This design was run with modified .lib files in place of the original ASAP7 PDK's. Gate delays, capacitances and power were changed (see the excerpt below), so these are not the results of the original ASAP7. The PDK's .lef, .gds and wire RC files are unchanged.

==> src/rtl/fifo_arb_pkg.sv <==
// Shared types and constants for the two-requester FIFO write arbiter.
package fifo_arb_pkg;

  localparam int DATA_W_DEF = 36;
  localparam int CNT_W      = 16;

  typedef enum logic [1:0] {
    IDLE  = 2'd0,
    GNT0  = 2'd1,
    GNT1  = 2'd2,
    FLUSH = 2'd3
  } arb_state_e;

  function automatic logic [CNT_W-1:0] sat_inc(input logic [CNT_W-1:0] v);
    return (v == '1) ? v : v + 1'b1;
  endfunction

endpackage

==> src/rtl/fifo_arb_stat_cnt.sv <==
// One saturating accepted-beat counter; clear wins over increment.
module fifo_arb_stat_cnt
  import fifo_arb_pkg::*;
(
  input  logic             clock0,
  input  logic             reset,
  input  logic             clear_i,
  input  logic             inc_i,
  output logic [CNT_W-1:0] count_o
);

  logic [CNT_W-1:0] count_q, count_d;

  always_comb begin
    count_d = count_q;
    if (clear_i)
      count_d = '0;
    else if (inc_i)
      count_d = sat_inc(count_q);
  end

  always_ff @(posedge clock0 or posedge reset) begin
    if (reset)
      count_q <= '0;
    else
      count_q <= count_d;
  end

  assign count_o = count_q;

endmodule

==> src/rtl/fifo_wr_arb2.sv <==
// Two-requester FIFO write arbiter with bounded bursts and pointer flush.
// Per-requester beat statistics are built only when FIFO_ARB_STATS_EN is defined.
module fifo_wr_arb2
  import fifo_arb_pkg::*;
#(
  parameter int DATA_W    = DATA_W_DEF,
  parameter int BURST_MAX = 4,
  parameter int FLUSH_CYC = 2
) (
  input  logic              clock0,
  input  logic              reset,
  input  logic              req0_valid,
  input  logic [DATA_W-1:0] req0_data,
  output logic              req0_ready,
  input  logic              req1_valid,
  input  logic [DATA_W-1:0] req1_data,
  output logic              req1_ready,
  input  logic              flush_req,
  output logic              flush_busy,
  output logic              fifo_we,
  output logic [DATA_W-1:0] fifo_din,
  output logic              fifo_rst_ptr,
  input  logic              fifo_full,
  input  logic              fifo_fmo,
  output logic              grant_id,
  output logic [CNT_W-1:0]  beats0,
  output logic [CNT_W-1:0]  beats1
);

  localparam int BCNT_W = $clog2(BURST_MAX + 1);
  localparam int FCNT_W = (FLUSH_CYC > 1) ? $clog2(FLUSH_CYC) : 1;

  arb_state_e        state_q;
  logic              grant_q;
  logic [BCNT_W-1:0] burstCnt_q;
  logic [FCNT_W-1:0] flushCnt_q;
  logic              we_q;
  logic [DATA_W-1:0] din_q;
  logic              rstPtr_q;
  logic              busy_q;

  logic              spaceOk;
  logic              acc0, acc1, accept;
  logic [BCNT_W-1:0] burstInc, burstAfter;
  logic              limitHit;

  // A write already on the bus with one slot left will fill the FIFO, so hold off.
  assign spaceOk    = ~fifo_full & ~(we_q & fifo_fmo);
  assign req0_ready = (state_q == GNT0) & spaceOk & ~flush_req;
  assign req1_ready = (state_q == GNT1) & spaceOk & ~flush_req;

  assign acc0   = req0_valid & req0_ready;
  assign acc1   = req1_valid & req1_ready;
  assign accept = acc0 | acc1;

  assign burstInc   = (burstCnt_q >= BCNT_W'(BURST_MAX)) ? burstCnt_q : burstCnt_q + 1'b1;
  assign burstAfter = accept ? burstInc : burstCnt_q;
  assign limitHit   = (burstAfter >= BCNT_W'(BURST_MAX));

  always_ff @(posedge clock0 or posedge reset) begin
    if (reset) begin
      state_q    <= IDLE;
      grant_q    <= 1'b1;
      burstCnt_q <= '0;
      flushCnt_q <= '0;
      we_q       <= 1'b0;
      din_q      <= '0;
      rstPtr_q   <= 1'b1;
      busy_q     <= 1'b0;
    end else begin
      we_q     <= accept;
      rstPtr_q <= 1'b0;
      busy_q   <= 1'b0;
      if (accept)
        din_q <= acc0 ? req0_data : req1_data;

      if (state_q == FLUSH) begin
        if (flushCnt_q == '0) begin
          state_q <= IDLE;
        end else begin
          flushCnt_q <= flushCnt_q - 1'b1;
          rstPtr_q   <= 1'b1;
          busy_q     <= 1'b1;
        end
      end else if (flush_req) begin
        state_q    <= FLUSH;
        flushCnt_q <= FCNT_W'(FLUSH_CYC - 1);
        rstPtr_q   <= 1'b1;
        busy_q     <= 1'b1;
      end else begin
        case (state_q)
          IDLE: begin
            // On a tie the requester not granted last time wins.
            if (req0_valid && (!req1_valid || grant_q)) begin
              state_q    <= GNT0;
              grant_q    <= 1'b0;
              burstCnt_q <= '0;
            end else if (req1_valid) begin
              state_q    <= GNT1;
              grant_q    <= 1'b1;
              burstCnt_q <= '0;
            end
          end
          GNT0: begin
            if (req1_valid && (limitHit || !req0_valid)) begin
              state_q    <= GNT1;
              grant_q    <= 1'b1;
              burstCnt_q <= '0;
            end else if (!req0_valid) begin
              state_q <= IDLE;
            end else begin
              burstCnt_q <= burstAfter;
            end
          end
          GNT1: begin
            if (req0_valid && (limitHit || !req1_valid)) begin
              state_q    <= GNT0;
              grant_q    <= 1'b0;
              burstCnt_q <= '0;
            end else if (!req1_valid) begin
              state_q <= IDLE;
            end else begin
              burstCnt_q <= burstAfter;
            end
          end
          default: state_q <= IDLE;
        endcase
      end
    end
  end

  assign fifo_we      = we_q;
  assign fifo_din     = din_q;
  assign fifo_rst_ptr = rstPtr_q;
  assign flush_busy   = busy_q;
  assign grant_id     = grant_q;

`ifdef FIFO_ARB_STATS_EN
  logic statClear;
  assign statClear = (state_q == FLUSH) | flush_req;

  fifo_arb_stat_cnt u_cnt0 (
    .clock0  (clock0),
    .reset   (reset),
    .clear_i (statClear),
    .inc_i   (acc0),
    .count_o (beats0)
  );

  fifo_arb_stat_cnt u_cnt1 (
    .clock0  (clock0),
    .reset   (reset),
    .clear_i (statClear),
    .inc_i   (acc1),
    .count_o (beats1)
  );
`else
  assign beats0 = '0;
  assign beats1 = '0;
`endif

endmodule
==> config.mk <==
export PLATFORM = asap7
export DESIGN_NAME = fifo_wr_arb2
export DESIGN_NICKNAME = d
export VERILOG_FILES = /design/src/rtl/fifo_arb_pkg.sv /design/src/rtl/fifo_arb_stat_cnt.sv /design/src/rtl/fifo_wr_arb2.sv
export SDC_FILE = /design/constraint.sdc
export NUM_CORES = 1
export LEC_CHECK = 0
export BUFFER_PORTS_ARGS = -buffer_cell BUFx2_ASAP7_75t_R
export CORE_ASPECT_RATIO = 2
export CORE_UTILIZATION = 49
export CORNER = TC
export DETAILED_ROUTE_END_ITERATION = 12
export GPL_TIMING_DRIVEN = 0
export PLACE_DENSITY = 0.82
export SYNTH_ARGS = -nofsm -noshare
export SYNTH_HDL_FRONTEND = slang
export SYNTH_SLANG_ARGS = --single-unit
export TC_NLDM_LIB_FILES = /design/modified/asap7sc7p5t_AO_RVT_TT_nldm_211120.lib /design/modified/asap7sc7p5t_INVBUF_RVT_TT_nldm_220122.lib /design/modified/asap7sc7p5t_OA_RVT_TT_nldm_211120.lib /design/modified/asap7sc7p5t_SIMPLE_RVT_TT_nldm_211120.lib /design/modified/asap7sc7p5t_SEQ_RVT_TT_nldm_220123.lib
==> constraint.sdc <==
# times in ps, capacitances in fF
create_clock -name clock0 -period 480 [get_ports clock0]
set_input_delay 48 -clock clock0 [delete_from_list [all_inputs] [get_ports clock0]]
set_output_delay 48 -clock clock0 [all_outputs]
set_load 0.5 [all_outputs]
==> asap7_excerpts/config.mk <==
# Excerpt of asap7/config.mk
# A value set with ?= is a default, which the design's own settings replace.
export DONT_USE_CELLS          = *x1p*_ASAP7* *xp*_ASAP7*
export DONT_USE_CELLS          += SDF* ICG*
export IO_PLACER_H             ?= M4
export IO_PLACER_V             ?= M5
export PLACE_DENSITY ?= 0.60
export MIN_ROUTING_LAYER       ?= M2
export MIN_CLK_ROUTING_LAYER   ?= M4
export MAX_ROUTING_LAYER       ?= M7
==> asap7_excerpts/tech.lef <==
# Excerpt of asap7/lef/asap7_tech_1x_201209.lef
LAYER M1
  TYPE ROUTING ;
  DIRECTION VERTICAL ;
  PITCH 0.036 ;
  WIDTH 0.018 ;
END M1
LAYER M2
  TYPE ROUTING ;
  DIRECTION HORIZONTAL ;
  WIDTH 0.018 ;
  PITCH 0.045 0.036 ;
END M2
LAYER M3
  TYPE ROUTING ;
  DIRECTION VERTICAL ;
  PITCH 0.036 ;
  WIDTH 0.018 ;
END M3
LAYER M4
  TYPE ROUTING ;
  DIRECTION HORIZONTAL ;
  PITCH 0.048 ;
  WIDTH 0.024 ;
END M4
LAYER M5
  TYPE ROUTING ;
  DIRECTION VERTICAL ;
  PITCH 0.048 ;
  WIDTH 0.024 ;
END M5
LAYER M6
  TYPE ROUTING ;
  DIRECTION HORIZONTAL ;
  PITCH 0.064 ;
  WIDTH 0.032 ;
END M6
LAYER M7
  TYPE ROUTING ;
  DIRECTION VERTICAL ;
  PITCH 0.064 ;
  WIDTH 0.032 ;
  TYPE ROUTING ;
  DIRECTION VERTICAL ;
END M7
# Excerpt of asap7/lef/asap7sc7p5t_28_R_1x_220121a.lef
SITE asap7sc7p5t
  CLASS CORE ;
  SIZE 0.054 BY 0.270 ;
END asap7sc7p5t
==> asap7_excerpts/setRC.tcl <==
# Excerpt of asap7/setRC.tcl
# Resistance in kohm and capacitance in fF, per um of wire. Final timing uses extracted values instead.
set_layer_rc -layer M2 -resistance 4.62311E-02 -capacitance 1.84542E-01
set_layer_rc -layer M3 -resistance 3.63251E-02 -capacitance 1.53955E-01
set_layer_rc -layer M4 -resistance 2.03083E-02 -capacitance 1.89434E-01
set_layer_rc -layer M5 -resistance 1.93005E-02 -capacitance 1.71593E-01
set_layer_rc -layer M6 -resistance 1.18619E-02 -capacitance 1.76146E-01
set_layer_rc -layer M7 -resistance 1.25311E-02 -capacitance 1.47030E-01
set_wire_rc -signal -resistance 3.23151E-02 -capacitance 1.73323E-01
set_wire_rc -clock -resistance 5.13971E-02 -capacitance 1.44549E-01
==> asap7_excerpts/modified/cells.lib <==
/* Modified .lib (not the original ASAP7 values) */
/* An excerpt, not the whole library; the values are the modified ones that the flow read. It holds,
   for a selection of cell families, the type with the most total area after synthesis of run 1. It
   also covers part of the worst setup path after synthesis of run 1. Delay tables are given for
   some arcs of that path, cut to the rows and columns near its slews and loads. Of an arc's
   conditions, only those that set its delay on the path are kept. Further tables are examples, with
   their first few index points only. Units and nominal conditions, the same in each file, are given
   once. Other cells, attributes and tables are omitted. */
/* /design/modified/asap7sc7p5t_AO_RVT_TT_nldm_211120.lib (modified) */
library (asap7sc7p5t_AO_RVT_TT_nldm_211120) {
  delay_model : table_lookup;
  capacitive_load_unit (1,ff);
  leakage_power_unit : "1pW";
  time_unit : "1ps";
  voltage_unit : "1V";
  nom_voltage : 0.7;
  lu_table_template (delay_template_7x7_x1) {
    variable_1 : input_net_transition;
    variable_2 : total_output_net_capacitance;
  }
  power_lut_template (power_template_7x7_x1) {
    variable_1 : input_transition_time;
    variable_2 : total_output_net_capacitance;
  }
  cell (AOI21x1_ASAP7_75t_R) {
    area : 0.11664;
    leakage_power () {
      value : 100.298;
    }
    pin (Y) {
      direction : output;
      function : "(!A1 * !B) + (!A2 * !B)";
      timing () {
        related_pin : "B";
        timing_sense : negative_unate;
        timing_type : combinational;
        when : "(A1 * !A2)";
        cell_rise (delay_template_7x7_x1) {
          index_1 ("10, 20");
          index_2 ("0.36, 0.72");
          values ( \
            "11.9535, 13.6348", \
            "15.1694, 17.2615" \
          );
        }
      }
      internal_power () {
        related_pin : "B";
        when : "(!A1 * !A2)";
        rise_power (power_template_7x7_x1) {
          index_1 ("5, 10, 20");
          index_2 ("0.36, 0.72");
          values ( \
            "0.27395, 0.278212", \
            "0.267745, 0.273047", \
            "0.267462, 0.267396" \
          );
        }
      }
    }
    pin (A1) {
      direction : input;
      capacitance : 1.12365;
    }
    pin (A2) {
      direction : input;
      capacitance : 0.972922;
    }
    pin (B) {
      direction : input;
      capacitance : 1.14571;
    }
  }
}
/* /design/modified/asap7sc7p5t_INVBUF_RVT_TT_nldm_220122.lib (modified) */
library (asap7sc7p5t_INVBUF_RVT_TT_nldm_211120) {
  lu_table_template (delay_template_7x7_x1) {
    variable_1 : input_net_transition;
    variable_2 : total_output_net_capacitance;
  }
  cell (BUFx12f_ASAP7_75t_R) {
    area : 0.26244;
    pin (Y) {
      direction : output;
      function : "A";
      timing () {
        related_pin : "A";
        timing_sense : positive_unate;
        timing_type : combinational;
        cell_fall (delay_template_7x7_x1) {
          index_1 ("5, 10, 20");
          index_2 ("5.76, 11.52");
          values ( \
            "19.8288, 22.7086", \
            "22.1081, 24.9957", \
            "26.3794, 29.2565" \
          );
        }
      }
    }
    pin (A) {
      direction : input;
      capacitance : 2.22574;
    }
  }
  cell (BUFx2_ASAP7_75t_R) {
    area : 0.0729;
    leakage_power () {
      value : 73.67;
    }
    pin (Y) {
      direction : output;
      function : "A";
    }
    pin (A) {
      direction : input;
      capacitance : 0.507565;
    }
  }
  cell (BUFx6f_ASAP7_75t_R) {
    area : 0.1458;
    pin (Y) {
      direction : output;
      function : "A";
      timing () {
        related_pin : "A";
        timing_sense : positive_unate;
        timing_type : combinational;
        cell_rise (delay_template_7x7_x1) {
          index_1 ("20, 40, 80");
          index_2 ("5.76, 11.52");
          values ( \
            "27.0013, 32.1752", \
            "33.1727, 38.4034", \
            "41.607, 46.9288" \
          );
        }
      }
    }
    pin (A) {
      direction : input;
      capacitance : 1.14273;
    }
  }
  cell (INVx1_ASAP7_75t_R) {
    area : 0.04374;
    leakage_power () {
      value : 39.3923;
    }
    pin (Y) {
      direction : output;
      function : "!A";
    }
    pin (A) {
      direction : input;
      capacitance : 0.781109;
    }
  }
  cell (INVx4_ASAP7_75t_R) {
    area : 0.08748;
    pin (Y) {
      direction : output;
      function : "!A";
      timing () {
        related_pin : "A";
        timing_sense : negative_unate;
        timing_type : combinational;
        cell_fall (delay_template_7x7_x1) {
          index_1 ("10, 20, 40");
          index_2 ("2.88, 5.76");
          values ( \
            "9.16819, 12.3098", \
            "12.0124, 16.1958", \
            "15.7326, 21.5822" \
          );
        }
      }
    }
    pin (A) {
      direction : input;
      capacitance : 2.94393;
    }
  }
}
/* /design/modified/asap7sc7p5t_OA_RVT_TT_nldm_211120.lib (modified) */
library (asap7sc7p5t_OA_RVT_TT_nldm_211120) {
  lu_table_template (delay_template_7x7_x1) {
    variable_1 : input_net_transition;
    variable_2 : total_output_net_capacitance;
  }
  power_lut_template (power_template_7x7_x1) {
    variable_1 : input_transition_time;
    variable_2 : total_output_net_capacitance;
  }
  cell (OA211x2_ASAP7_75t_R) {
    area : 0.11664;
    leakage_power () {
      value : 125.172;
    }
    pin (Y) {
      direction : output;
      function : "(A1 * B * C) + (A2 * B * C)";
      timing () {
        related_pin : "C";
        timing_sense : positive_unate;
        timing_type : combinational;
        when : "(A1 * A2 * B)";
        cell_fall (delay_template_7x7_x1) {
          index_1 ("5, 10");
          index_2 ("1.44, 2.88");
          values ( \
            "40.7064, 45.1668", \
            "42.5127, 46.999" \
          );
        }
      }
      internal_power () {
        related_pin : "C";
        when : "(!A1 * A2 * B)";
        rise_power (power_template_7x7_x1) {
          index_1 ("5, 10, 20");
          index_2 ("1.44, 2.88");
          values ( \
            "0.251782, 0.260053", \
            "0.249145, 0.257602", \
            "0.247267, 0.255075" \
          );
        }
      }
    }
    pin (A1) {
      direction : input;
      capacitance : 0.444164;
    }
    pin (A2) {
      direction : input;
      capacitance : 0.470386;
    }
    pin (B) {
      direction : input;
      capacitance : 0.358369;
    }
    pin (C) {
      direction : input;
      capacitance : 0.368053;
    }
  }
}
/* /design/modified/asap7sc7p5t_SIMPLE_RVT_TT_nldm_211120.lib (modified) */
library (asap7sc7p5t_SIMPLE_RVT_TT_nldm_211120) {
  lu_table_template (delay_template_7x7_x1) {
    variable_1 : input_net_transition;
    variable_2 : total_output_net_capacitance;
  }
  cell (AND3x4_ASAP7_75t_R) {
    area : 0.20412;
    leakage_power () {
      value : 220.15;
    }
    pin (Y) {
      direction : output;
      function : "(A * B * C)";
      timing () {
        related_pin : "B";
        timing_sense : positive_unate;
        timing_type : combinational;
        cell_fall (delay_template_7x7_x1) {
          index_1 ("10, 20");
          index_2 ("2.88, 5.76");
          values ( \
            "40.6034, 45.7721", \
            "46.1002, 51.2693" \
          );
        }
      }
    }
    pin (A) {
      direction : input;
      capacitance : 0.984962;
    }
    pin (B) {
      direction : input;
      capacitance : 0.943315;
    }
    pin (C) {
      direction : input;
      capacitance : 0.974943;
    }
  }
  cell (NAND2x1_ASAP7_75t_R) {
    area : 0.08748;
    leakage_power () {
      value : 45.6178;
    }
    pin (Y) {
      direction : output;
      function : "(!A) + (!B)";
      timing () {
        related_pin : "A";
        timing_sense : negative_unate;
        timing_type : combinational;
        cell_rise (delay_template_7x7_x1) {
          index_1 ("5, 10");
          index_2 ("0.72, 1.44, 2.88");
          values ( \
            "13.2827, 17.0769, 24.4772", \
            "15.4784, 19.3971, 26.7727" \
          );
        }
      }
    }
    pin (A) {
      direction : input;
      capacitance : 0.960478;
    }
    pin (B) {
      direction : input;
      capacitance : 0.960621;
    }
  }
  cell (NOR2x1_ASAP7_75t_R) {
    area : 0.08748;
    leakage_power () {
      value : 51.6996;
    }
    pin (Y) {
      direction : output;
      function : "(!A * !B)";
      timing () {
        related_pin : "A";
        timing_sense : negative_unate;
        timing_type : combinational;
        cell_rise (delay_template_7x7_x1) {
          index_1 ("5, 10, 20");
          index_2 ("0.72, 1.44, 2.88");
          values ( \
            "11.2054, 14.5927, 21.2658", \
            "13.0207, 16.4348, 23.1426", \
            "15.903, 19.702, 26.4458" \
          );
        }
      }
    }
    pin (A) {
      direction : input;
      capacitance : 1.06144;
    }
    pin (B) {
      direction : input;
      capacitance : 1.07821;
    }
  }
  cell (OR3x1_ASAP7_75t_R) {
    area : 0.08748;
    leakage_power () {
      value : 74.0899;
    }
    pin (Y) {
      direction : output;
      function : "(A) + (B) + (C)";
      timing () {
        related_pin : "A";
        timing_sense : positive_unate;
        timing_type : combinational;
        cell_rise (delay_template_7x7_x1) {
          index_1 ("5, 10");
          index_2 ("0.72, 1.44, 2.88");
          values ( \
            "10.6438, 13.092, 17.7446", \
            "11.9843, 14.4279, 19.0878" \
          );
        }
      }
    }
    pin (A) {
      direction : input;
      capacitance : 0.597424;
    }
    pin (B) {
      direction : input;
      capacitance : 0.558593;
    }
    pin (C) {
      direction : input;
      capacitance : 0.558881;
    }
  }
  cell (TIEHIx1_ASAP7_75t_R) {
    area : 0.04374;
    leakage_power () {
      value : 0.622551;
    }
    pin (H) {
      direction : output;
      function : "1";
    }
  }
  cell (XNOR2x1_ASAP7_75t_R) {
    area : 0.17496;
    leakage_power () {
      value : 146.379;
    }
    pin (Y) {
      direction : output;
      function : "(A * B) + (!A * !B)";
      timing () {
        related_pin : "A";
        timing_sense : positive_unate;
        timing_type : combinational;
        when : "B";
        cell_rise (delay_template_7x7_x1) {
          index_1 ("5, 10");
          index_2 ("0.72, 1.44, 2.88");
          values ( \
            "24.5878, 27.3596, 31.7825", \
            "26.4189, 29.0689, 33.5934" \
          );
        }
      }
    }
    pin (A) {
      direction : input;
      capacitance : 1.42839;
    }
    pin (B) {
      direction : input;
      capacitance : 1.42537;
    }
  }
}
/* /design/modified/asap7sc7p5t_SEQ_RVT_TT_nldm_220123.lib (modified) */
library (asap7sc7p5t_SEQ_RVT_TT_nldm_220123) {
  lu_table_template (delay_template_7x7) {
    variable_1 : input_net_transition;
    variable_2 : total_output_net_capacitance;
  }
  power_lut_template (passive_power_template_7x1) {
    variable_1 : input_transition_time;
  }
  cell (DFFASRHQNx1_ASAP7_75t_R) {
    area : 0.37908;
    leakage_power () {
      value : 161.591;
    }
    pin (QN) {
      direction : output;
      function : "IQN";
      timing () {
        related_pin : "CLK";
        timing_sense : non_unate;
        timing_type : rising_edge;
        cell_rise (delay_template_7x7) {
          index_1 ("5, 10, 20");
          index_2 ("1.44, 2.88, 5.76");
          values ( \
            "69.4613, 79.952, 97.3037", \
            "71.5806, 82.0784, 99.4312", \
            "75.729, 86.2155, 103.562" \
          );
        }
      }
    }
    pin (CLK) {
      direction : input;
      capacitance : 0.472157;
      internal_power () {
        when : "(!D * !RESETN * !SETN * !QN)";
        rise_power (passive_power_template_7x1) {
          index_1 ("5, 10, 20");
          values ( \
            "0.37382, 0.369751, 0.362919" \
          );
        }
      }
    }
    pin (D) {
      direction : input;
      capacitance : 0.572913;
    }
    pin (RESETN) {
      direction : input;
      capacitance : 0.754586;
    }
    pin (SETN) {
      direction : input;
      capacitance : 1.10104;
    }
    ff (IQN,IQNN) {
      clear : "!SETN";
      clocked_on : "CLK";
      next_state : "!D";
      preset : "!RESETN";
    }
  }
}
Results with the modified .lib:
### Use of the excerpt's cells after synthesis of run 1

Cells by type:

| cell | count | area of all instances (µm²) |
|---|---|---|
| DFFASRHQNx1 | 46 | 17.438 |
| OA211x2 | 37 | 4.316 |
| AOI21x1 | 36 | 4.199 |
| INVx1 | 82 | 3.587 |
| NAND2x1 | 41 | 3.587 |
| BUFx2 | 40 | 2.916 |
| BUFx12f | 4 | 1.050 |
| NOR2x1 | 5 | 0.437 |
| OR3x1 | 5 | 0.437 |
| AND3x4 | 2 | 0.408 |
| BUFx6f | 2 | 0.292 |
| INVx4 | 2 | 0.175 |
| XNOR2x1 | 1 | 0.175 |
| TIEHIx1 | 1 | 0.044 |
| other types (18) | 44 | 4.578 |
| all cells | 348 | 43.638 |

### Cell delays on the worst setup path before layout of run 1

No wires, ideal clock.

| start of the path | value |
|---|---|
| path type | register to register |
| launch clock arrival | 0.0 ps |

Arc by arc:

| cell | timing arc | transitions | input transition (ps) | fanout | load capacitance (fF) | cell delay (ps) | output arrival (ps) |
|---|---|---|---|---|---|---|---|
| DFFASRHQNx1 | CLK to QN | rise to rise | 0.0 | 1 | 2.23 | 73.1 | 73.1 |
| BUFx12f | A to Y | rise to rise | 41.1 | 10 | 9.81 | 33.1 | 106.1 |
| INVx4 | A to Y | rise to fall | 16.6 | 5 | 3.95 | 12.5 | 118.6 |
| AND3x4 | B to Y | fall to fall | 13.3 | 4 | 2.91 | 42.5 | 161.1 |
| OAI21x1 | A2 to Y | fall to rise | 18.2 | 1 | 1.14 | 17.0 | 178.1 |
| BUFx6f | A to Y | rise to rise | 21.4 | 10 | 10.30 | 31.5 | 209.6 |
| INVx4 | A to Y | rise to fall | 23.8 | 2 | 2.82 | 12.6 | 222.2 |
| BUFx12f | A to Y | fall to fall | 13.1 | 10 | 8.95 | 25.0 | 247.3 |
| BUFx12f | A to Y | fall to fall | 13.0 | 10 | 3.60 | 22.3 | 269.6 |
| OA211x2 | C to Y | fall to fall | 8.8 | 1 | 1.14 | 41.2 | 310.7 |
| AOI21x1 | B to Y | fall to rise | 16.0 | 1 | 0.57 | 15.0 | 325.8 |

| at the end point | value |
|---|---|
| data arrival time | 325.8 ps |
| data required time | 445.3 ps |
| setup slack | 119.6 ps |

Results with the modified .lib:
==> impl_metrics.json, run 1 <==
{
  "h-tree-depth": 2,
  "syn_area_um2": 43.6,
  "placed_cell_area_um2": 58.7,
  "grt_pass1_vias": 3454,
  "cts_setup_buffers": 0,
  "p_int_w": 0.000481,
  "synth_ff_type": "DFFASRHQNx1",
  "hold_viol": 0,
  "slew_headroom_pct": 57.0,
  "cp-end-kind": "register",
  "detail-route-antenna-nets": 0,
  "yosysUniqueCellTypes": 32,
  "yosysWarnings": 1,
  "ctsHoldBuffers": 0,
  "drive_gt1_share_pct": 43.5,
  "swShare_pct": 29.2,
  "start_kind": "register",
  "p_clk_share_pct": 11.3,
  "synth-seq-area-share_pct": 40.0,
  "wl_per_cell_um": 1.52,
  "pre_cts_slack_ps": 98.5,
  "p_leak_nw": 29.7,
  "cts_buffers": 5,
  "clk_path_buf_depth": 2,
  "drt-pass1-iter-count": 4,
  "rows": 49,
  "drv_cap": 0,
  "ys_ff_latch": 46,
  "crit_family": "simple AND/OR/NAND/NOR gates",
  "crit_cells": 8,
  "top_usage_layer": "M3",
  "grt_use_m2_pct": 16.2,
  "drt-m2-wl_um": 289,
  "num_vias": 3448,
  "clock_skew_ps": 4.06,
  "routed-wl-m3_um": 512,
  "fp.dieH_um": 15.3,
  "synthCells": 348,
  "ir_worst_vdd_mv": 2.76,
  "clock.fmax_mhz": 2600,
  "crit_arrival_ps": 433,
  "synth_compound_area_share_pct": 25.3,
  "status": "completed",
  "final-max-slew-violation-count": 0,
  "cp_num_buf_inv": 3,
  "cts_tree": "done",
  "die_x_um": 8.67,
  "rsz0062_at_grt": "no",
  "dp_hpwl_um": 828,
  "drc": 0,
  "p_sw_w": 0.000199,
  "cts_root_buffer": "BUFx4",
  "synth_adder_area_share_pct": 0,
  "comb_power_share_pct": 39.8,
  "min_period_ps": 385,
  "seqPwrFrac_pct": 48.9,
  "layout.nets": 628,
  "synthSimpleGateAreaFrac_pct": 14.1,
  "cts_resized": 0,
  "slowest_stage": "DFFASRHQNx1",
  "grt.overflow.total": 0,
  "grt_max_degree": 25,
  "setup_ws_ps": 95.5,
  "pin_count": 153,
  "power.total_w": 0.000680,
  "syn2layout_area_growth_pct": 36.7,
  "required_ps": 528,
  "crit_type": "reg -> reg",
  "async_reset_ff_share_pct": 100,
  "design_area_um2": 59.7,
  "final_core_util_pct": 67.9,
  "setup_tns_ps": 0,
  "antenna_cells": 0,
  "start_util_pct": 49.7,
  "path_max_fanout": 10,
  "wl_m4_um": 95,
  "core_area_um2": 87.9,
  "cts_sinks": 46,
  "syn_area_per_cell_um2": 0.125,
  "use_m3_pct": 20.4,
  "grt_pass1_wl_um": 1570,
  "setup_viol": 0,
  "vias_per_cell": 5.32,
  "clk_latency_ps": 71,
  "gp_congestion": 0.534,
  "synth-xor-area-share_pct": 0.768,
  "final.period_utilization_pct": 80.1,
  "clkTransAtPathRegs_ps": 31,
  "synth_comb_area_leader": "compound AO/OA/AOI/OAI gates",
  "r2r_cells": 8,
  "worst_pin_slew_ps": 138,
  "crit_path_cell_trace": "BUFx12f > INVx4 > AND3x4 > AND2x4 > BUFx3 > NAND2x1 > OA211x2 > AOI21x1",
  "use_m4_pct": 3.49,
  "routed_wl_um": 985,
  "hold_class": "in -> async",
  "track_usage_pct": 9.27,
  "cp_slowest_stage_delay_ps": 88,
  "dr.first_iter.drc_count": 32,
  "p_per_area_nw_per_um2": 11400,
  "dieArea_um2": 133,
  "port_buffers": 117
}
cell families after synthesis:
kind of cell	count (synthesis)
AND/OR/NAND/NOR	65
flip-flops	46
buffers and inverters	137
AO/OA/AOI/OAI	96
other	2
XOR/XNOR	2
metrics by stage:
step           cells  hold slack (ps)
5_1_grt          648             1.33
3_5_place_dp     640             73.3
3_3_place_gp     639             72.7
4_1_cts          648            0.584
2_1_floorplan    424             70.8
6_report         648            0.734
placed cells by master, fill, tap and decap left out, types with 2 or more instances in the layout:
cell and n:
BUFx2 159, INVx1 81, DFFASRHQNx1 46, TIEHIx1 46
NAND2x1 41, OA211x2 37, AOI21x1 36, TIELOx1 32
OA21x2 10, BUFx3 6, OAI21x1 6, NOR2x1 5
OR3x1 5, BUFx4 5, BUFx12f 4, AO21x1 3
AND2x2 3, AND3x1 3, BUFx6f 2, INVx2 2
AND3x4 2, INVx4 2, OR4x1 2, BUFx16f 2
final timing paths:
path,startpoint,end,slack [ps]
max,state_q[0]$_DFFE_PP0P_,fifo_din[12]$_DFFE_PP0P_,95
min,reset,fifo_din[4]$_DFFE_PP0P_,0.7
max reg2reg,state_q[0]$_DFFE_PP0P_,fifo_din[12]$_DFFE_PP0P_,95
min reg2reg,fifo_din[26]$_DFFE_PP0P_,fifo_din[26]$_DFFE_PP0P_,71
max in group asynchronous,reset,grant_id$_DFFE_PP1P_,359
min in group clock0,flush_req,flushCnt_q$_DFFE_PP0P_,14
power by group through the flow:
| stage | clock (W) | combinational (W) | sequential [W] |
|---|---|---|---|
| after global placement | 0 | 0.000268 | 0.000338 |
| after detailed placement | 0 | 0.000272 | 0.000339 |
| final | 0.0000771 | 0.000271 | 0.000332 |
| after global routing | 0.0000815 | 0.000287 | 0.000336 |
| after CTS | 0.0000787 | 0.000273 | 0.000332 |
| after floorplan | 0 | 0.000181 | 0.000332 |
registers in the layout, summed over array words and instances (netlist names):
signal and flops:
fifo_we 1, grant_id 1, flush_busy 1, flushCnt_q 1, fifo_din 36, burstCnt_q 3
state_q 2, fifo_rst_ptr 1
cells in the mapped netlist, types with 2 or more instances:
cell type    instances  area, um^2
BUFx12f              4        1.05
AND2x2               3       0.262
INVx1               82        3.59
BUFx3                6       0.525
OA21x2              10        1.02
OR4x1                2       0.204
AO21x1               3       0.262
OAI21x1              6       0.700
AND3x4               2       0.408
BUFx2               40        2.92
INVx4                2       0.175
DFFASRHQNx1         46        17.4
OR3x1                5       0.437
AND3x1               3       0.262
BUFx6f               2       0.292
NOR2x1               5       0.437
NAND2x1             41        3.59
OA211x2             37        4.32
AOI21x1             36        4.20
area by class of cell:
type | count | area [um^2]
clock buffers | 8 | 0.977
flip-flops and latches | 46 | 17.4
fillers | 525 | 28.2
multi-input cells | 163 | 17.5
repair buffers | 118 | 8.85
tie cells | 78 | 3.41
well taps | 98 | 2.86
inverters | 85 | 3.83
plain buffers | 52 | 4.78
metal layers:
layer  share of wire (%)  up-vias
M7                     0        -
M6                     0        0
M5                   8.9        0
M4                   9.6       85
M3                    52      227
M2                    29     1757
M1                     -     1379
(Power assumes the default switching activity.)
==> run 2: changes to the inputs <==
--- a/config.mk
+++ b/config.mk
@@ -5,13 +5,14 @@
 export SDC_FILE = /design/constraint.sdc
 export NUM_CORES = 1
 export LEC_CHECK = 0
+export ABC_AREA = 1
 export BUFFER_PORTS_ARGS = -buffer_cell BUFx2_ASAP7_75t_R
 export CORE_ASPECT_RATIO = 2
-export CORE_UTILIZATION = 49
+export CORE_UTILIZATION = 44
 export CORNER = TC
 export DETAILED_ROUTE_END_ITERATION = 12
 export GPL_TIMING_DRIVEN = 0
-export PLACE_DENSITY = 0.82
+export PLACE_DENSITY = 0.79
 export SYNTH_ARGS = -nofsm -noshare
 export SYNTH_HDL_FRONTEND = slang
 export SYNTH_SLANG_ARGS = --single-unit
==> constraint.sdc (replaced) <==
# times in ps, capacitances in fF
create_clock -name clock0 -period 330 [get_ports clock0]
set_input_delay 33 -clock clock0 [delete_from_list [all_inputs] [get_ports clock0]]
set_output_delay 33 -clock clock0 [all_outputs]
set_load 0.5 [all_outputs]
Results with the modified .lib:
==> impl_metrics.json, run 2 <==
{
  "gp_congestion": 0.533,
  "cp-end-kind": "register",
  "start_kind": "register",
  "setup_tns_ps": -408,
  "ys_ff_latch": 46,
  "synthTopCellsByArea": "DFFASRHQNx1, AO21x1, OA21x2",
  "largest_reg_flops": 36,
  "clkTransAtPathRegs_ps": 32,
  "h-tree-depth": 2,
  "p_leak_nw": 30.8,
  "final_core_util_pct": 69.2,
  "yosysMostFrequentCell": "AO21x1",
  "pin_count": 153,
  "dp_hpwl_um": 858,
  "slowest_stage": "DFFASRHQNx1",
  "r2r_slack_ps": -19,
  "drive_gt1_share_pct": 49.3,
  "antenna_cells": 0,
  "status": "finished with violations",
  "comb_power_share_pct": 47.3,
  "grt.overflow.total": 0,
  "yosysWarnings": 1,
  "synth-seq-area-share_pct": 43.3,
  "vias_per_cell": 5.39,
  "ir_worst_vdd_mv": 3.39,
  "synth-xor-area-share_pct": 0,
  "setup_ws_ps": -18.9,
  "track_usage_pct": 10.1,
  "p_per_area_nw_per_um2": 16900,
  "synth_comb_area_leader": "compound AO/OA/AOI/OAI gates",
  "rsz0062_at_grt": "yes",
  "final-max-slew-violation-count": 0,
  "detail-route-antenna-nets": 0,
  "slew_headroom_pct": 80.8,
  "final_common_cell": "BUFx2",
  "cts_root_buffer": "BUFx4",
  "core_area_um2": 88.6,
  "crit_start": "state_q[0]$_DFFE_PP0P_",
  "syn_area_per_cell_um2": 0.124,
  "synth_compound_area_share_pct": 31.8,
  "yosysUniqueCellTypes": 25,
  "fp.dieH_um": 15.5,
  "p_sw_w": 0.000281,
  "seqPwrFrac_pct": 41.7,
  "worst_pin_slew_ps": 61.4,
  "num_vias": 3665,
  "hold_ws_ps": 9.79,
  "swShare_pct": 27.2,
  "syn2layout_area_growth_pct": 52.1,
  "synthSimpleGateAreaFrac_pct": 8.21,
  "endpoint": "burstCnt_q[1]$_DFFE_PP0P_",
  "wl_per_cell_um": 1.65,
  "final.period_utilization_pct": 106,
  "die_x_um": 8.77,
  "crit_arrival_ps": 398,
  "grt_pass1_vias": 3742,
  "synth_top_area_share_pct": 43.3,
  "r2r_cells": 9,
  "cp_slowest_stage_delay_ps": 89,
  "hold_class": "in -> reg",
  "cts_sinks": 46,
  "grt_pass1_wl_um": 1730,
  "synth_ff_type": "DFFASRHQNx1",
  "syn_area_um2": 40.3,
  "synthTopCellsByCount": "AO21x1, INVx1, DFFASRHQNx1",
  "routed_wl_um": 1120,
  "layout.nets": 660,
  "rr_startpoint": "state_q[0]$_DFFE_PP0P_",
  "grt_max_degree": 24,
  "critPathMostFrequentCell": "NAND2x2",
  "cts_tree": "done",
  "p_clk_share_pct": 10.9,
  "dp_cells": 618,
  "rows": 49,
  "clk_latency_ps": 70,
  "dr.first_iter.drc_count": 38,
  "hold_viol": 0,
  "setup_viol": 38,
  "min_period_ps": 349,
  "synthCells": 324,
  "synth_adder_area_share_pct": 0,
  "path_max_fanout": 4,
  "reg2reg_to": "burstCnt_q[1]$_DFFE_PP0P_",
  "start_util_pct": 45.5,
  "violations": "setup timing",
  "cts_buffers": 5,
  "yosys.area.top_type": "DFFASRHQNx1",
  "async_reset_ff_share_pct": 100,
  "clock.fmax_mhz": 2870,
  "layout_common_cells": "BUFx2, AO21x1, INVx1",
  "p_int_w": 0.000752,
  "drc": 0,
  "dieArea_um2": 136,
  "crit_path_cell_trace": "INVx2 > NAND2x2 > OR3x2 > NAND2x2 > BUFx3 > AND3x4 > NOR2x1 > OR3x1 > OAI21x1",
  "final_cell_count_no_fill": 680,
  "drv_cap": 0,
  "drt-pass1-iter-count": 3,
  "port_buffers": 118,
  "crit_type": "reg -> reg",
  "clk_path_buf_depth": 2,
  "clock_skew_ps": 3.72,
  "required_ps": 379,
  "power.total_w": 0.00103
}
==> run 2: changes by cell type in the layout (fill, tap and decap cells not counted), moves of 6 or more <==
cell	delta
OA21x2	+32
NAND2x1	-38
BUFx6f	+6
OA211x2	-37
BUFx2	+38
NOR2x1	+8
INVx1	-27
AO21x1	+73
BUFx3	+9
AOI21x1	-31
==> run 2: worst max-delay path, delay by kind of cell (launching register included) <==
family                 cells  cell delay, ps
AND/OR/NAND/NOR            6             162
buffers and inverters      2              60
flip-flops                 1              89
AO/OA/AOI/OAI              1              14
==> run 2: kinds of logic after synthesis <==
kind of cell,count (synthesis)
simple gates,35
flops,46
compound gates,133
other cells,2
buf+inv,108
==> run 2: power by group through the flow <==
stage / clock [W] / combinational [W] / sequential, W
2_1_floorplan: 0 / 0.000315 / 0.000437
3_3_place_gp: 0 / 0.000443 / 0.000440
4_1_cts: 0.000115 / 0.000487 / 0.000432
3_5_place_dp: 0 / 0.000450 / 0.000441
6_report: 0.000113 / 0.000489 / 0.000431
5_1_grt: 0.000121 / 0.000511 / 0.000436
==> run 2: worst min path at each step <==
stage                                      to  cells past startpoint     startpoint
floorplan           burstCnt_q[2]$_DFFE_PP0P_                      2     req1_valid
global placement     fifo_din[18]$_DFFE_PP0P_                      3  req1_data[18]
detailed placement    fifo_din[2]$_DFFE_PP0P_                      2          reset
CTS                 burstCnt_q[2]$_DFFE_PP0P_                      3     req1_valid
global route        burstCnt_q[2]$_DFFE_PP0P_                      3     req1_valid
finish              burstCnt_q[2]$_DFFE_PP0P_                      3     req1_valid
==> run 2: timing repair <==
action                                 CTS  global route
setup buffers                            9             2
endpoints found under the hold margin   63             0
hold buffers                            41             0
cloned                                   1             1
setup endpoints to repair               44            40
pin swaps                                9             2
resized for setup                        8             8
==> run 2: area by class of cell <==
class	count	area (um^2)
repair buffers	174	13.5
clock buffers	8	0.977
fillers	493	27.3
multi-input cells	168	16.3
plain buffers	49	4.20
tie cells	78	3.41
well taps	98	2.86
flip-flops and latches	46	17.4
inverters	59	2.68
==> run 2: routing by layer <==
layer	GRT usage (%)	vias up	wire length, um
M3	22.1	253	579
M6	0	2	0
M5	6.92	2	123
M7	0	-	0
M1	-	1448	-
M4	3.68	97	109
M2	16.4	1863	309
==> run 2: through the flow <==
step | setup WS, ps | cell area (um^2)
after floorplan | -34.8 | 43.7
after global placement | -61.5 | 55.2
after detailed placement | -66.6 | 55.9
after CTS | -15.8 | 60.9
after global routing | -27.3 | 61.3
final | -18.9 | 61.3
==> run 3: changes to the inputs <==
--- a/config.mk
+++ b/config.mk
@@ -13,6 +13,7 @@
 export DETAILED_ROUTE_END_ITERATION = 12
 export GPL_TIMING_DRIVEN = 0
 export PLACE_DENSITY = 0.79
+export REMOVE_ABC_BUFFERS = 1
 export SYNTH_ARGS = -nofsm -noshare
 export SYNTH_HDL_FRONTEND = slang
 export SYNTH_SLANG_ARGS = --single-unit
Results with the modified .lib:
==> impl_metrics.json, run 3 (synthesis results as in run 2) <==
{
  "maxUsedRoutingLayer": "M5",
  "comb_power_share_pct": 48.7,
  "start_util_pct": 45.5,
  "pin_count": 153,
  "path_max_fanout": 18,
  "hold_ws_ps": 2.56,
  "syn2layout_area_growth_pct": 43.5,
  "final.period_utilization_pct": 108,
  "cts_tree": "done",
  "slew_headroom_pct": 57.8,
  "track_usage_pct": 10.0,
  "dp_hpwl_um": 749,
  "clkTransAtPathRegs_ps": 31,
  "p_int_w": 0.000720,
  "start_kind": "register",
  "final_core_util_pct": 65.3,
  "routed-wl-m3_um": 606,
  "num_vias": 3594,
  "fp.dieH_um": 15.5,
  "final_common_cell": "BUFx2",
  "p_per_area_nw_per_um2": 17400,
  "rsz0062_at_grt": "yes",
  "clk_latency_ps": 70,
  "layout_common_cells": "BUFx2, AO21x1, INVx1",
  "wl_m4_um": 114,
  "grt.overflow.total": 0,
  "reg2reg_to": "fifo_din[31]$_DFFE_PP0P_",
  "worst_pin_slew_ps": 135,
  "largest_reg_flops": 36,
  "antenna_cells": 0,
  "cts_root_buffer": "BUFx4",
  "dieArea_um2": 136,
  "drc": 0,
  "rr_startpoint": "state_q[1]$_DFFE_PP0P_",
  "die_x_um": 8.77,
  "cp-end-kind": "register",
  "required_ps": 397,
  "final_cell_count_no_fill": 638,
  "pre_cts_slack_ps": -261,
  "wl_per_cell_um": 1.76,
  "dp_cells": 570,
  "detail-route-antenna-nets": 0,
  "setup_viol": 41,
  "r2r_slack_ps": -26,
  "final-max-slew-violation-count": 0,
  "grt_pass1_wl_um": 1690,
  "cts_sinks": 46,
  "setup_ws_ps": -26.2,
  "status": "finished with violations",
  "layout.nets": 619,
  "routed_wl_um": 1120,
  "final-seq-area_um2": 17.4,
  "min_period_ps": 356,
  "p_leak_nw": 27.7,
  "gp_congestion": 0.578,
  "hold_class": "in -> async",
  "setup_tns_ps": -815,
  "vias_per_cell": 5.63,
  "clock_skew_ps": 3.99,
  "seqPwrFrac_pct": 42.9,
  "violations": "setup timing",
  "fill_cells": 506,
  "grt_pass1_vias": 3708,
  "swShare_pct": 28.6,
  "port_buffers": 120,
  "cts_buffers": 5,
  "h-tree-depth": 2,
  "dr.first_iter.drc_count": 31,
  "multi_input_area_um2": 16.8,
  "clock.fmax_mhz": 2810,
  "drv_cap": 0,
  "p_clk_share_pct": 8.4,
  "crit_type": "reg -> reg",
  "drt-pass1-iter-count": 3,
  "p_sw_w": 0.000288,
  "core_area_um2": 88.6,
  "clk_path_buf_depth": 2,
  "ir_worst_vdd_mv": 4.00,
  "drt-m2-wl_um": 281,
  "grt_max_degree": 37,
  "crit_arrival_ps": 423,
  "r2r_cells": 9,
  "hold_viol": 0,
  "rows": 49,
  "drive_gt1_share_pct": 45.6
}
==> run 3: cell types whose count changed in the layout (fill, tap and decap cells not counted), sizes merged <==
cell   previous run  this run
OR3               7         9
NAND2             5         8
BUF             231       179
INV              59        64
==> run 3: worst max-delay path by stage <==
stage                      startpoint                         to  slack (ps)  depth (start not counted)
2_1_floorplan  state_q[0]$_DFFE_PP0P_  burstCnt_q[0]$_DFFE_PP0P_        -180                          8
3_3_place_gp   state_q[0]$_DFFE_PP0P_  burstCnt_q[0]$_DFFE_PP0P_        -255                          8
3_5_place_dp   state_q[0]$_DFFE_PP0P_  burstCnt_q[0]$_DFFE_PP0P_        -261                          8
4_1_cts        state_q[1]$_DFFE_PP0P_   fifo_din[31]$_DFFE_PP0P_         -19                          9
5_1_grt        state_q[1]$_DFFE_PP0P_    fifo_din[3]$_DFFE_PP0P_         -34                          9
6_report       state_q[1]$_DFFE_PP0P_   fifo_din[31]$_DFFE_PP0P_         -26                          9
==> run 3: per-stage QoR <==
step	cell area [um^2]	total power, W
after floorplan	39.6	0.000732
after global placement	51.2	0.000864
after detailed placement	51.6	0.000870
after CTS	57.3	0.000999
after global routing	57.8	0.00104
final	57.8	0.00101
==> run 3: worst max-delay path: stages (launching register included) <==
cell and delay, ps:
DFFASRHQNx1 91, BUFx3 36, OR3x1 25, OR3x2 34, NAND2x2 26, BUFx12f 34
INVx11 20, AO21x1 30, AO21x1 27, OA21x2 20
==> run 3: power groups by stage <==
stage                      clock, W  combinational, W  sequential [W]
after floorplan                   0          0.000291        0.000441
after global placement            0          0.000419        0.000445
after detailed placement          0          0.000424        0.000446
after CTS                 0.0000859          0.000480        0.000433
after global routing      0.0000897          0.000511        0.000436
final                     0.0000844          0.000491        0.000432
==> run 3: timing repair <==
action / CTS / global route
pin swaps: 5 / 4
gates cloned: 7 / 1
hold endpoints to repair: 58 / 0
hold buffers: 37 / 0
setup buffers: 13 / 4
gates resized for setup: 20 / 8
setup endpoints to repair: 44 / 41
==> run 3: metal layers <==
layer	track usage [%]	vias up
M2	14.3	1841
M4	3.75	107
M6	0	0
M1	-	1372
M3	23.5	274
M7	0	-
M5	6.98	0
==> run 3: area by class of cell <==
| class | instances | area share (%) |
|---|---|---|
| tie | 78 | 5.90 |
| multi-input combinational | 173 | 29.1 |
| tap | 98 | 4.94 |
| clock inverter | 2 | 0.202 |
| inverter | 59 | 4.79 |
| timing repair buffer | 174 | 23.3 |
| sequential | 46 | 30.2 |
| timing repair inverter | 3 | 0.681 |
| clock buffer | 5 | 0.883 |
